### src/rtl/mips_mc_pkg.sv
// Shared definitions for the multicycle MIPS control unit.
// Holds the FSM state encodings, the supported opcodes, the alu_op codes
// and the packed control word produced by the output decoder.
package mips_mc_pkg;

    typedef enum logic [3:0] {
        S_FETCH   = 4'd0,
        S_DECODE  = 4'd1,
        S_MEMADR  = 4'd2,
        S_MEMRD   = 4'd3,
        S_MEMWB   = 4'd4,
        S_MEMWR   = 4'd5,
        S_EXECUTE = 4'd6,
        S_ALUWB   = 4'd7,
        S_BEQEX   = 4'd8,
        S_ADDIEX  = 4'd9,
        S_ADDIWB  = 4'd10,
        S_JEX     = 4'd11
    } state_t;

    localparam logic [5:0] OP_RTYPE = 6'b000000;
    localparam logic [5:0] OP_LW    = 6'b100011;
    localparam logic [5:0] OP_SW    = 6'b101011;
    localparam logic [5:0] OP_BEQ   = 6'b000100;
    localparam logic [5:0] OP_ADDI  = 6'b001000;
    localparam logic [5:0] OP_J     = 6'b000010;

    localparam logic [1:0] ALU_ADD   = 2'b00;
    localparam logic [1:0] ALU_SUB   = 2'b01;
    localparam logic [1:0] ALU_FUNCT = 2'b10;

    typedef struct packed {
        logic       pc_write_uncond;
        logic       branch;
        logic       iord;
        logic       ir_write;
        logic       mem_write;
        logic       reg_write;
        logic       reg_dst;
        logic       mem_to_reg;
        logic       alu_src_a;
        logic [1:0] alu_src_b;
        logic [1:0] alu_op;
        logic [1:0] pc_src;
    } ctrl_t;

endpackage

### src/rtl/multicycle_control_if.sv
// Datapath-facing bundle of the multicycle control unit.
// slave  : the control unit (reads opcode/zero, drives the controls)
// master : the datapath / environment (drives opcode/zero)
interface multicycle_control_if;

    logic [5:0] opcode;
    logic       zero;
    logic       pc_write;
    logic       iord;
    logic       ir_write;
    logic       mem_write;
    logic       reg_write;
    logic       reg_dst;
    logic       mem_to_reg;
    logic       alu_src_a;
    logic [1:0] alu_src_b;
    logic [1:0] alu_op;
    logic [1:0] pc_src;
    logic [3:0] state_o;

    modport master (
        output opcode, zero,
        input  pc_write, iord, ir_write, mem_write, reg_write, reg_dst,
               mem_to_reg, alu_src_a, alu_src_b, alu_op, pc_src, state_o
    );

    modport slave (
        input  opcode, zero,
        output pc_write, iord, ir_write, mem_write, reg_write, reg_dst,
               mem_to_reg, alu_src_a, alu_src_b, alu_op, pc_src, state_o
    );

endinterface

### src/rtl/mc_output_decode.sv
// Pure combinational Moore decode: FSM state -> control word.
// Ports: state (in), ctrl (out). Unlisted fields and illegal codes give 0.
module mc_output_decode
    import mips_mc_pkg::*;
(
    input  state_t state,
    output ctrl_t  ctrl
);

    always_comb begin
        ctrl = '0;
        case (state)
            S_FETCH: begin
                ctrl.ir_write        = 1'b1;
                ctrl.alu_src_b       = 2'b01;
                ctrl.alu_op          = ALU_ADD;
                ctrl.pc_write_uncond = 1'b1;
            end
            S_DECODE: begin
                ctrl.alu_src_b = 2'b11;
                ctrl.alu_op    = ALU_ADD;
            end
            S_MEMADR, S_ADDIEX: begin
                ctrl.alu_src_a = 1'b1;
                ctrl.alu_src_b = 2'b10;
                ctrl.alu_op    = ALU_ADD;
            end
            S_MEMRD: ctrl.iord = 1'b1;
            S_MEMWR: begin
                ctrl.iord      = 1'b1;
                ctrl.mem_write = 1'b1;
            end
            S_MEMWB: begin
                ctrl.reg_write  = 1'b1;
                ctrl.mem_to_reg = 1'b1;
            end
            S_ALUWB: begin
                ctrl.reg_write = 1'b1;
                ctrl.reg_dst   = 1'b1;
            end
            S_ADDIWB: ctrl.reg_write = 1'b1;
            S_EXECUTE: begin
                ctrl.alu_src_a = 1'b1;
                ctrl.alu_op    = ALU_FUNCT;
            end
            S_BEQEX: begin
                ctrl.alu_src_a = 1'b1;
                ctrl.alu_op    = ALU_SUB;
                ctrl.pc_src    = 2'b01;
                ctrl.branch    = 1'b1;
            end
            S_JEX: begin
                ctrl.pc_src          = 2'b10;
                ctrl.pc_write_uncond = 1'b1;
            end
            default: ctrl = '0;
        endcase
    end

endmodule

### src/rtl/multicycle_control.sv
// Multicycle MIPS control unit (Moore FSM).
// Ports: clk, rst (async, active low), bus (opcode/zero in, datapath
// controls and state_o out).
//
// state   | meaning
// FETCH   | read instruction, PC <= PC+4
// DECODE  | read registers, precompute branch target
// MEMADR  | lw/sw address = rs + imm
// MEMRD   | lw memory read
// MEMWB   | lw write-back to rt
// MEMWR   | sw memory write
// EXECUTE | R-type ALU operation
// ALUWB   | R-type write-back to rd
// BEQEX   | compare; PC <= target when zero
// ADDIEX  | addi rs + imm
// ADDIWB  | addi write-back to rt
// JEX     | jump
module multicycle_control
    import mips_mc_pkg::*;
(
    input logic                 clk,
    input logic                 rst,
    multicycle_control_if.slave bus
);

    state_t state_q;
    state_t state_d;
    ctrl_t  ctrl;

    always_ff @(posedge clk or negedge rst) begin
        if (!rst) state_q <= S_FETCH;
        else      state_q <= state_d;
    end

    always_comb begin
        state_d = S_FETCH;
        case (state_q)
            S_FETCH: state_d = S_DECODE;
            S_DECODE: begin
                case (bus.opcode)
                    OP_LW, OP_SW: state_d = S_MEMADR;
                    OP_RTYPE:     state_d = S_EXECUTE;
                    OP_BEQ:       state_d = S_BEQEX;
                    OP_ADDI:      state_d = S_ADDIEX;
                    OP_J:         state_d = S_JEX;
                    default:      state_d = S_FETCH;
                endcase
            end
            // Only lw/sw reach MEMADR, so anything not sw is treated as lw.
            S_MEMADR:  state_d = (bus.opcode == OP_SW) ? S_MEMWR : S_MEMRD;
            S_MEMRD:   state_d = S_MEMWB;
            S_EXECUTE: state_d = S_ALUWB;
            S_ADDIEX:  state_d = S_ADDIWB;
            default:   state_d = S_FETCH;
        endcase
    end

    mc_output_decode u_output_decode (
        .state (state_q),
        .ctrl  (ctrl)
    );

    always_comb begin
        // branch is only set in BEQEX, so zero has no effect elsewhere.
        bus.pc_write   = ctrl.pc_write_uncond | (ctrl.branch & bus.zero);
        bus.iord       = ctrl.iord;
        bus.ir_write   = ctrl.ir_write;
        bus.mem_write  = ctrl.mem_write;
        bus.reg_write  = ctrl.reg_write;
        bus.reg_dst    = ctrl.reg_dst;
        bus.mem_to_reg = ctrl.mem_to_reg;
        bus.alu_src_a  = ctrl.alu_src_a;
        bus.alu_src_b  = ctrl.alu_src_b;
        bus.alu_op     = ctrl.alu_op;
        bus.pc_src     = ctrl.pc_src;
        bus.state_o    = state_q;
    end

endmodule

### src/flat_wrapper.sv
// flat-port wrapper written by rule: the top's interface ports become plain ports
module multicycle_control_flat import mips_mc_pkg::*;
  (clk, rst, bus_opcode, bus_zero, bus_pc_write, bus_iord, bus_ir_write, bus_mem_write, bus_reg_write, bus_reg_dst, bus_mem_to_reg, bus_alu_src_a, bus_alu_src_b, bus_alu_op, bus_pc_src, bus_state_o);
  multicycle_control_if bus_i ();
  input logic clk;
  input logic rst;
  input wire logic [$bits(bus_i.opcode)-1:0] bus_opcode;
  input wire logic [$bits(bus_i.zero)-1:0] bus_zero;
  output wire logic [$bits(bus_i.pc_write)-1:0] bus_pc_write;
  output wire logic [$bits(bus_i.iord)-1:0] bus_iord;
  output wire logic [$bits(bus_i.ir_write)-1:0] bus_ir_write;
  output wire logic [$bits(bus_i.mem_write)-1:0] bus_mem_write;
  output wire logic [$bits(bus_i.reg_write)-1:0] bus_reg_write;
  output wire logic [$bits(bus_i.reg_dst)-1:0] bus_reg_dst;
  output wire logic [$bits(bus_i.mem_to_reg)-1:0] bus_mem_to_reg;
  output wire logic [$bits(bus_i.alu_src_a)-1:0] bus_alu_src_a;
  output wire logic [$bits(bus_i.alu_src_b)-1:0] bus_alu_src_b;
  output wire logic [$bits(bus_i.alu_op)-1:0] bus_alu_op;
  output wire logic [$bits(bus_i.pc_src)-1:0] bus_pc_src;
  output wire logic [$bits(bus_i.state_o)-1:0] bus_state_o;
  assign bus_i.opcode = bus_opcode;
  assign bus_i.zero = bus_zero;
  assign bus_pc_write = bus_i.pc_write;
  assign bus_iord = bus_i.iord;
  assign bus_ir_write = bus_i.ir_write;
  assign bus_mem_write = bus_i.mem_write;
  assign bus_reg_write = bus_i.reg_write;
  assign bus_reg_dst = bus_i.reg_dst;
  assign bus_mem_to_reg = bus_i.mem_to_reg;
  assign bus_alu_src_a = bus_i.alu_src_a;
  assign bus_alu_src_b = bus_i.alu_src_b;
  assign bus_alu_op = bus_i.alu_op;
  assign bus_pc_src = bus_i.pc_src;
  assign bus_state_o = bus_i.state_o;
  multicycle_control u_core (.clk(clk), .rst(rst), .bus(bus_i));
endmodule
### config.mk
export PLATFORM = asap7
export DESIGN_NAME = multicycle_control_flat
export DESIGN_NICKNAME = d
export VERILOG_FILES = /design/src/rtl/mips_mc_pkg.sv /design/src/rtl/multicycle_control_if.sv /design/src/rtl/mc_output_decode.sv /design/src/rtl/multicycle_control.sv /design/src/flat_wrapper.sv
export SDC_FILE = /design/constraint.sdc
export NUM_CORES = 1
export LEC_CHECK = 0
export BUFFER_PORTS_ARGS = -buffer_cell BUFx2_ASAP7_75t_R
export CORE_AREA = 3 3 7.1 7.3
export CORNER = TC
export DETAILED_ROUTE_END_ITERATION = 10
export DIE_AREA = 0 0 10.1 10.3
export PLACE_DENSITY_LB_ADDON = 0.25
export RECOVER_POWER = 100
export SETUP_SLACK_MARGIN = 30.0
export SLEW_MARGIN = 30
export SYNTH_ARGS = -nofsm -noshare
export SYNTH_HDL_FRONTEND = slang
export SYNTH_SLANG_ARGS = --single-unit
### constraint.sdc
# times in ps, capacitances in fF
create_clock -name clk -period 440 [get_ports clk]
set_clock_uncertainty 20 [all_clocks]
set_input_delay 44 -clock clk [delete_from_list [all_inputs] [get_ports clk]]
set_output_delay 44 -clock clk [all_outputs]
set_load 0.5 [all_outputs]
# After elaboration in Yosys (flattened, before gate mapping)
# Cells that the tools add are included.
# totals
romBits	0
latch_bits	0
mem_bits_rw	0
input_bits	9
memories	0
register_bits	4
# classes
shift	0
reduce_logical	8
muxes	15
bitwise_logic	2
n_mul	0
n_eq_ne	16
add_sub_neg	0
order_cmp	0
div	0
# ops
op	n
case mux 4 bit (6 select lines)	1
case mux 4 bit (5 select lines)	1
== test 4 x 3 -> 1 bit (second input constant)	4
== test 4 bit (second input constant)	4
== test 6 bit (second input constant)	2
two-way mux 1 bit	9
== test 4 x 2 -> 1 bit (second input constant)	2
case mux 2 bit (2 select lines)	2
OR reduction 2 bit	4
== test 6 x 2 -> 1 bit (second input constant)	1
== test 6 x 3 -> 1 bit (second input constant)	1
== test 6 x 4 -> 1 bit (second input constant)	1
zero test 6 bit	1
case mux 2 bit (3 select lines)	1
== test 4 x 1 -> 1 bit (second input constant)	1
zero test 4 bit	1
OR reduction 4 bit	1
two-way mux 3 bit	1
OR reduction 3 bit	1
bitwise AND 1 bit	1
OR 1 bit	1

# Logic depth before layout (Yosys ltp)
# Gate-level depths: netlist (run 1).
# depth
ltp_word	4
mapped_depth	5

# Modules after synthesis
# Synthesis (run 1) repeated with hierarchy kept, for this count alone.
# unflattened
cells_unflattened	72
hier_area_um2	8.019
# by_module_without_submodules
mod	n_inst	seq_area_each_um2	cells_per_inst	area_each_um2
multicycle_control	1	1.516	38	4.870
mc_output_decode	1	0.000	34	3.149

# Worst setup path before layout (run 1)
# Ideal clock, no wire load.
# synth_path
path_kind	register to register
startpoint	reg u_core.state_q[2], in the netlist u_core.bus.state_o[2]
endpoint	reg u_core.state_q[3], in the netlist u_core.bus.state_o[3]
arrival_time_ps	216.0
setup_time_ps	27.2
path_buffers	0
path_slack_ps	176.8
stages_incl_launch_ff	5
cell_sequence	DFFASRHQNx1 NAND2x2 OR4x1 OR5x2 NAND3x2
# synth_via
elab_chain_cells	2
# synth_lines
item	line	rtl
start, declared	multicycle_control.sv:26	state_t state_q;
start signal, assigned	multicycle_control.sv:32	else state_q <= state_d;
== test 4 bit, or another cell as far along	multicycle_control.sv:37	case (state_q)
case mux 4 bit (6 select lines) (*)	multicycle_control.sv:37	
named net u_core.state_d[3]	multicycle_control.sv:27	state_t state_d;
# Mark *: on every way through the listed nets, which the timed path passes. The rest lies on a longest branch.

# Final worst setup path (run 1)
# layout_path
startpoint	reg u_core.state_q[2], in the netlist u_core.bus.state_o[2]
endpoint	out bus_reg_write
# layout_via
elab_chain_cells	3
# layout_lines
item	line	rtl
== test 4 x 3 -> 1 bit or == test 4 bit (tied branches)	mc_output_decode.sv:12	case (state)
OR reduction 3 bit (no line) (*)	--	
two-way mux 1 bit (*)	mc_output_decode.sv:12	
end, declared	flat_wrapper.sv:13	output wire logic [$bits(bus_i.reg_write)-1:0] bus_reg_write;
# Mark *: on every way between the ends. The rest lies on a longest branch, timed or not.

==> metrics.cfg, run 1 <==
[pwr]
total_power_uw=97.4
power_density_nw_per_um2=9740
cellLeakagePower_nw=8.78
ir_drop_uv=2480

[layout]
n_fill_cell=105
layout_common_cells=31 x BUFx2, 9 x INVx1, 6 x AND2x2
fin_util_pct=61.0
final_common_cell=BUFx2
final_cells=123
final_cell_area_um2=10.0
layout-drive-gt1-share_pct=48.4
nNetsFinal=104
syn_to_final_growth_pct=36.9
diodes=0
largest_register_ffs=4

[setup_path]
start_kind=flip-flop
startpoint=u_core.bus.state_o[2]
regToRegStartpoint=u_core.bus.state_o[2]
cp-endpoint=bus_reg_write
crit_type=flip-flop to primary output
r2r_slack_ps=137
reg2reg_depth=4
reg2reg_to=u_core.bus.state_o[3]
crit_fanout=13
required_ps=376
worstSetupEndpointType=primary output
arrival_ps=280

[drt]
drtIter0Drc=1
drt-total-wl_um=210
route.detailed.drc=0
ant_nets=0
drtPass1Iterations=2
vias=650
avgViaCountPerCell=5.28
wire_per_inst_um=1.71

[logic_synthesis]
synth_fa_ha_area_share_pct=0
synth_area_leaders=DFFASRHQNx1 21%, AND2x2 7.2%, OR4x1 7.0%
synth_seq_cells=4
synth_top_flop_cell=DFFASRHQNx1
seq_area_frac_synth_pct=20.8
ys_warn_count=1
yosys.area.top_type=DFFASRHQNx1
synth_xor_area_share_pct=2.20
postSynthAreaPerCell_um2=0.114
synth-simple-area-share_pct=46.7
yosysTopAreaCellShare_pct=20.8
syn_inst=64
async_flop_share_pct=100
syn_area_um2=7.31
ys_types=27
synth_compound_gate_area_share_pct=14.6
synth_comb_area_leader=simple AND/OR/NAND/NOR gates

[timing]
tns_ps=0
period_share_pct=78.1
min_period_ps=344
relSlewSlack_pct=64.0
fmax_mhz=2910
rsz0062_at_grt=false
tightest_slew_ps=115
hold_viol_final=0
maxSlewViolCount=0
setup_viol=0

[global_routing]
grt_overflow_total=0
gr-usage-m4_pct=2.24
use_m2_pct=4.06
grt_pass1_wl_um=317
grt.busiest_layer=M2
grt_max_degree=14
grt_pass1_vias=609
grt_util_m3_pct=4.03
grtUsageTotal_pct=2.50

[worst_hold_path]
hold_path_class=primary input to async pin

[floorplanning]
ios=27
start_util_pct=44.5
die_w_um=10.1
dieArea_um2=104
design.core.area_um2=16.4
fp-row-count=15
die-height_um=10.3

[clock_network]
clock_latency_ps=35
cts_tree=done
cts_buffer_depth=2
ctsRootBufferMaster=BUFx2
cts_resized=0
clk_pin_slew_ps=11
cts_buffers=3
cts_max_level=1
cts.sinks=4

[job]
cap_violations=0

[place]
dpl_cell_area_um2=9.65
gp_congestion=0.516
io_buffers=26
place_inst=118
place_hpwl_um=186

[status]
status=finished clean

==> cell type report <==
type	instances	area (um2)	share of cell area, %
Clock buffer	3	0.219	2.19
Inverter	10	0.539	5.39
Multi-Input combinational cell	44	4.64	46.4
Sequential cell	4	1.52	15.2
Tap cell	30	0.875	8.75
Tie cell	4	0.175	1.75
Timing Repair Buffer	28	2.04	20.4
==> synth_stat cells, types with 3 or more instances <==
cell and number:
NOR2x1 3, DFFASRHQNx1 4, AND3x1 5, INVx1 8, BUFx2 4, AO21x1 4
OR3x1 3, OR4x1 5, AND2x2 6, OAI21x1 3, NAND2x1 3
==> per-stage QoR <==
step                hold WS [ps]  setup slack (ps)
floorplan                   2.84               177
global placement            18.9               127
detailed placement          19.1               128
CTS                         11.0              96.8
global route                10.9              85.4
finish                      10.9              96.2
==> power breakdown <==
part | internal [mW] | leakage (nW) | switching [mW]
Combinational | 0.0337 | 7.96 | 0.0259
Clock | 0.00686 | 0.205 | 0.00458
Sequential | 0.0134 | 0.612 | 0.0130
==> worst min path at each step <==
stage,from,end
6_report,rst,u_core.bus.state_o[3]
2_1_floorplan,rst,u_core.bus.state_o[0]
4_1_cts,rst,u_core.bus.state_o[3]
5_1_grt,rst,u_core.bus.state_o[3]
3_3_place_gp,rst,u_core.bus.state_o[3]
3_5_place_dp,rst,u_core.bus.state_o[3]
==> per-layer routing <==
metal	vias to the layer above	routed length, um	share of wire, %
M1	273	-	-
M2	329	66	31
M3	34	85	40
M4	14	37	18
M5	0	20	9.5
M6	0	0	0
M7	-	0	0
==> cells by family (layout without fill, tap and decap cells) <==
kind of cell,after synthesis,in the layout
compound gates,10,10
simple gates,33,33
flops,4,4
xor+xnor,1,1
other cells,1,4
buf+inv,15,41
==> worst max-delay path: stages (launching register included) <==
cell and delay (ps):
DFFASRHQNx1 103, INVx1 42, AND2x2 35, AND3x1 29, AO21x1 18, BUFx2 18
==> repair_timing <==
action,in CTS,in global routing
endpoints found under the hold margin,4,0
hold buffers,2,0
setup buffers,0,0
Note: power is estimated with default switching activity, not from simulation.
==> run 2, diff against run 1 <==
--- a/config.mk
+++ b/config.mk
@@ -6,10 +6,10 @@
 export NUM_CORES = 1
 export LEC_CHECK = 0
 export BUFFER_PORTS_ARGS = -buffer_cell BUFx2_ASAP7_75t_R
-export CORE_AREA = 3 3 7.1 7.3
+export CORE_MARGIN = 3
+export CORE_UTILIZATION = 42
 export CORNER = TC
 export DETAILED_ROUTE_END_ITERATION = 10
-export DIE_AREA = 0 0 10.1 10.3
 export PLACE_DENSITY_LB_ADDON = 0.25
 export RECOVER_POWER = 100
 export SETUP_SLACK_MARGIN = 30.0
==> constraint.sdc (replaced) <==
# times in ps, capacitances in fF
create_clock -name clk -period 310 [get_ports clk]
set_clock_uncertainty 20 [all_clocks]
set_input_delay 31 -clock clk [delete_from_list [all_inputs] [get_ports clk]]
set_output_delay 31 -clock clk [all_outputs]
set_load 0.5 [all_outputs]
==> metrics.cfg, run 2 (synthesis results as in run 1) <==
[status]
status=finished clean  ; unchanged

[pwr]
ir_drop_uv=3280  ; was 2480 uV
power_density_nw_per_um2=14500  ; was 9740 nW/um2
cellLeakagePower_nw=10.2  ; was 8.78 nW

[global_routing]
grt_overflow_total=0  ; unchanged
grtUsageTotal_pct=2.75  ; was 2.50%
grt_pass1_vias=722  ; was 609
grt_pass1_wl_um=357  ; was 317 um
grt_max_degree=11  ; was 14

[timing]
setup_viol=0  ; unchanged
relSlewSlack_pct=80.9  ; was 64.0%
period_share_pct=93.3
maxSlewViolCount=0  ; unchanged
min_period_ps=289
tightest_slew_ps=61.2  ; was 115 ps
rsz0062_at_grt=true  ; was false
whs_ps=15.1  ; was 10.9 ps
hold_viol_final=0  ; unchanged
fmax_mhz=3460
tns_ps=0  ; unchanged

[layout]
final_cell_area_um2=10.9  ; was 10.0 um2
layout_common_cells=38 x BUFx2, 9 x INVx1, 6 x AND2x2  ; was 31 x BUFx2, 9 x INVx1, 6 x AND2x2
syn_to_final_growth_pct=48.7  ; was 36.9%
largest_register_ffs=4  ; unchanged
final_common_cell=BUFx2  ; unchanged
nNetsFinal=115  ; was 104
fin_util_pct=70.0  ; was 61.0%
diodes=0  ; unchanged
layout-drive-gt1-share_pct=53.8  ; was 48.4%
final_cells=132  ; was 123

[clock_network]
cts_tree=done  ; unchanged
cts.sinks=4  ; unchanged
cts_buffer_depth=2  ; unchanged
cts_buffers=3  ; unchanged
clk_pin_slew_ps=10  ; was 11 ps
cts_max_level=1  ; unchanged
ctsRootBufferMaster=BUFx2  ; unchanged
clock_latency_ps=34  ; was 35 ps

[setup_path]
crit_chain=BUFx2 -> OR4x1 -> INVx1 -> AO221x1 -> BUFx2  ; was INVx1 -> AND2x2 -> AND3x1 -> AO21x1 -> BUFx2
crit_fanout=7  ; was 13
cp_common_cell=BUFx2
start_kind=flip-flop  ; unchanged
cp_slowest_stage_delay_ps=79  ; was 103 ps
required_ps=259  ; was 376 ps
crit_type=flip-flop to primary output  ; unchanged
worstSetupEndpointType=primary output  ; unchanged
arrival_ps=238  ; was 280 ps
cpMaxStageDelayCell=DFFASRHQNx1  ; unchanged

[floorplanning]
die-height_um=10.2  ; was 10.3 um
design.core.area_um2=15.5  ; was 16.4 um2
die_w_um=10.2  ; was 10.1 um
fp-row-count=14  ; was 15
start_util_pct=47.1  ; was 44.5%
ios=27  ; unchanged
dieArea_um2=103  ; was 104 um2

[place]
place_inst=120  ; was 118
io_buffers=26  ; unchanged
place_hpwl_um=201  ; was 186 um
gp_congestion=0.531  ; was 0.516
dpl_cell_area_um2=9.94  ; was 9.65 um2

[drt]
wire_per_inst_um=1.78  ; was 1.71 um
drtIter0Drc=2  ; was 1
avgViaCountPerCell=5.48  ; was 5.28
route.detailed.drc=0  ; unchanged
ant_nets=0  ; unchanged
vias=723  ; was 650
drtPass1Iterations=2  ; unchanged
drt-total-wl_um=235  ; was 210 um

[worst_hold_path]
hold_path_class=primary input to flip-flop  ; was primary input to async pin

[job]
cap_violations=0  ; unchanged

==> run 2: cell type report <==
type                            count  area, um2
Tap cell                           28      0.816
Timing Repair Buffer               39       2.96
Sequential cell                     4       1.52
Fill cell                         103       4.65
Inverter                           10      0.539
Multi-Input combinational cell     44       4.64
Clock buffer                        3      0.219
Tie cell                            4      0.175
==> run 2: metal layers <==
metal	global-route usage, %	wire, um
M3	5.64	106
M6	0	0
M5	1.80	21
M7	0	0
M2	4.07	67
M4	2.03	39
==> run 2: through the flow <==
stage          power [mW]  worst slack, ps
5_1_grt             0.167             11.8
4_1_cts             0.161             24.7
3_5_place_dp        0.132             24.7
6_report            0.158             20.9
2_1_floorplan      0.0953             46.8
3_3_place_gp        0.131             26.9
==> run 2: path summary, 6_finish.rpt <==
kind / end / slack, ps / start / depth (start not counted)
max in group asynchronous: u_core.bus.state_o[1] / 238 / rst / 4
min in group asynchronous: u_core.bus.state_o[2] / 15 / rst / 4
worst max-delay path: bus_pc_write / 21 / u_core.bus.state_o[0] / 5
worst min register to register: u_core.bus.state_o[3] / 83 / u_core.bus.state_o[0] / 2
worst min-delay path: u_core.bus.state_o[3] / 15 / bus_opcode[5] / 3
worst max register to register: u_core.bus.state_o[3] / 35 / u_core.bus.state_o[0] / 4
==> run 2: repair_timing <==
item / CTS / global route
hold endpoints to repair: 4 / 0
resized for setup: 3 / 0
setup endpoints to repair: 7 / 5
pin swaps: 2 / 1
setup buffers: 4 / 2
hold buffers: 3 / 0
==> run 2: worst max-delay path: cells and delay by family, from the launching register on <==
| kind | cells | cell delay [ps] |
|---|---|---|
| buffers and inverters | 3 | 68 |
| and+or+nand+nor | 1 | 35 |
| AOI/OAI and AO/OA | 1 | 21 |
| DFF | 1 | 79 |
==> run 2: where the power goes <==
group / switching, mW / total (mW) / internal, mW
Combinational: 0.0538 / 0.116 / 0.0619
Sequential: 0.00746 / 0.0264 / 0.0189
Clock: 0.00620 / 0.0159 / 0.00973
==> run 3, diff against run 2 <==
--- a/config.mk
+++ b/config.mk
@@ -6,8 +6,10 @@
 export NUM_CORES = 1
 export LEC_CHECK = 0
 export BUFFER_PORTS_ARGS = -buffer_cell BUFx2_ASAP7_75t_R
+export CELL_PAD_IN_SITES_DETAIL_PLACEMENT = 0
+export CELL_PAD_IN_SITES_GLOBAL_PLACEMENT = 1
 export CORE_MARGIN = 3
-export CORE_UTILIZATION = 42
+export CORE_UTILIZATION = 30
 export CORNER = TC
 export DETAILED_ROUTE_END_ITERATION = 10
 export PLACE_DENSITY_LB_ADDON = 0.25
@@ -17,3 +19,4 @@
 export SYNTH_ARGS = -nofsm -noshare
 export SYNTH_HDL_FRONTEND = slang
 export SYNTH_SLANG_ARGS = --single-unit
+export TNS_END_PERCENT = 5
==> constraint.sdc (replaced) <==
# times in ps, capacitances in fF
create_clock -name clk -period 310 [get_ports clk]
set_clock_uncertainty 20 [all_clocks]
set_input_delay 31 -clock clk [delete_from_list [all_inputs] [get_ports clk]]
set_output_delay 31 -clock clk [all_outputs]
set_load 1 [all_outputs]
==> metrics.cfg, run 3 (synthesis results as in run 1) <==
[setup_path]
reg2reg_to=u_core.bus.state_o[3]  ; unchanged
r2r_slack_ps=35  ; about the same
cp_slowest_stage_delay_ps=64  ; was 79 ps
crit_type=flip-flop to primary output  ; unchanged
crit_fanout=6  ; was 7
cpMaxStageDelayCell=DFFASRHQNx1  ; unchanged
startpoint=u_core.bus.state_o[0]  ; unchanged
worstSetupEndpointType=primary output  ; unchanged
arrival_ps=231  ; was 238 ps
cp-endpoint=bus_alu_src_b[1]  ; was bus_pc_write
reg2reg_depth=5  ; was 4
cp_common_cell=BUFx2  ; unchanged
crit_chain=BUFx2 -> NAND2x2 -> NOR2x1 -> AO21x1 -> AND2x2 -> BUFx2  ; was BUFx2 -> OR4x1 -> INVx1 -> AO221x1 -> BUFx2
required_ps=259  ; about the same
regToRegStartpoint=u_core.bus.state_o[2]  ; was u_core.bus.state_o[0]
start_kind=flip-flop  ; unchanged

[timing]
maxSlewViolCount=0  ; unchanged
fmax_mhz=3550  ; was 3460 MHz
whs_ps=12.5  ; was 15.1 ps
rsz0062_at_grt=true  ; unchanged
tightest_slew_ps=46.1  ; was 61.2 ps
min_period_ps=282  ; was 289 ps
fin_ws_ps=28.2  ; was 20.9 ps
period_share_pct=90.9  ; was 93.3%
relSlewSlack_pct=85.6  ; was 80.9%
setup_viol=0  ; unchanged
hold_viol_final=0  ; unchanged
tns_ps=0  ; unchanged

[drt]
drt-m2-wl_um=79  ; was 67 um
drtIter0Drc=33  ; was 2
vias=734  ; was 723
avgViaCountPerCell=5.17  ; was 5.48
drt-total-wl_um=239  ; was 235 um
top_layer_used=M5  ; unchanged
wire_per_inst_um=1.68  ; was 1.78 um
drtPass1Iterations=2  ; unchanged
wl_m3_um=99  ; was 106 um
ant_nets=0  ; unchanged
route.detailed.drc=0  ; unchanged
m4_length_um=36  ; was 39 um

[clock_network]
clock_latency_ps=35  ; was 34 ps
ctsRootBufferMaster=BUFx2  ; unchanged
cts_max_level=1  ; unchanged
cts_tree=done  ; unchanged
clk_pin_slew_ps=10  ; about the same
cts_buffer_depth=2  ; unchanged
cts.sinks=4  ; unchanged
cts_buffers=3  ; unchanged

[pwr]
total_power_uw=166  ; was 158 uW
cellLeakagePower_nw=10.6  ; was 10.2 nW
power_density_nw_per_um2=14700  ; was 14,500 nW/um2
ir_drop_uv=4790  ; was 3280 uV

[layout]
diodes=0  ; unchanged
largest_register_ffs=4  ; unchanged
nNetsFinal=119  ; was 115
layout_common_cells=40 x BUFx2, 9 x INVx1, 6 x AND2x2, 6 x BUFx3  ; was 38 x BUFx2, 9 x INVx1, 6 x AND2x2
n_fill_cell=151  ; was 103
syn_to_final_growth_pct=54.7  ; was 48.7%
final_common_cell=BUFx2  ; unchanged
final_cell_area_um2=11.3  ; was 10.9 um2
layout-drive-gt1-share_pct=55.6  ; was 53.8%

[global_routing]
grt_max_degree=12  ; was 11
grt_pass1_wl_um=359  ; was 357 um
grt_pass1_vias=705  ; was 722
grt_overflow_total=0  ; unchanged
grtUsageTotal_pct=2.40  ; was 2.75%

[place]
gp_congestion=0.489  ; was 0.531
dpl_worst_slack_ps=43.0  ; was 24.7 ps
place_hpwl_um=207  ; was 201 um
io_buffers=26  ; unchanged
dpl_cell_area_um2=10.3  ; was 9.94 um2

[floorplanning]
die_w_um=10.9  ; was 10.2 um
die-height_um=10.9  ; was 10.2 um
ios=27  ; unchanged
design.core.area_um2=22.3  ; was 15.5 um2
start_util_pct=32.7  ; was 47.1%
fp-row-count=17  ; was 14
dieArea_um2=120  ; was 103 um2

[status]
status=finished clean  ; unchanged

[worst_hold_path]
hold_path_class=primary input to flip-flop  ; unchanged
whs_path_depth=3  ; unchanged

[job]
cap_violations=0  ; unchanged

run 3: changes by cell type in the layout (fill, tap and decap cells not counted):
cell	delta
BUFx3	+3
BUFx2	+2
BUFx6f	-1
run 3: worst min path at each step:
stage                        startpoint                    end  slack, ps
after floorplan                     rst  u_core.bus.state_o[0]        -10
after global placement              rst  u_core.bus.state_o[1]          6
after detailed placement            rst  u_core.bus.state_o[1]          6
after CTS                 bus_opcode[0]  u_core.bus.state_o[3]         12
after global routing      bus_opcode[0]  u_core.bus.state_o[0]         13
final                     bus_opcode[0]  u_core.bus.state_o[3]         12
run 3: stage by stage:
step / cells / utilization, %
after floorplan: 67 / -
after global placement: 128 / 46.1
after detailed placement: 128 / 46.1
after CTS: 136 / 48.9
after global routing: 142 / 50.7
final: 142 / 50.7
run 3: critical path: cells and delay by family (launching register included):
kind                   cells  cell delay [ps]
buffers and inverters      2               54
AO/OA/AOI/OAI              1               25
flip-flops                 1               64
AND/OR/NAND/NOR            3               52
run 3: power by group:
group          switching, mW  total [mW]  internal (mW)
sequential           0.00401      0.0229         0.0189
clock                0.00604      0.0158        0.00971
combinational         0.0618       0.127         0.0651
run 3: what timing repair did:
item / CTS / global route
endpoints found under the setup margin: 5 / 4
hold buffers: 3 / 0
pin swaps: 0 / 2
gates resized for setup: 0 / 4
endpoints found under the hold margin: 4 / 0
setup buffers: 2 / 5
cloned: 0 / 1
run 3: final cells by class:
type                    count  area, um2  share of cell area [%]
flip-flops and latches      4       1.52                    13.4
multi-input cells          44       4.64                    41.0
repair buffers             43       3.22                    28.5
well taps                  34      0.991                    8.77
tie cells                   4      0.175                    1.55
inverters                  10      0.539                    4.77
clock buffers               3      0.219                    1.94
run 3: routing by layer:
metal / global-route usage (%) / up-vias
M2: 4.44 / 373
M3: 3.72 / 44
M6: 0 / 0
M7: 0 / -
M1: - / 303
M5: 2.32 / 0
M4: 1.58 / 14
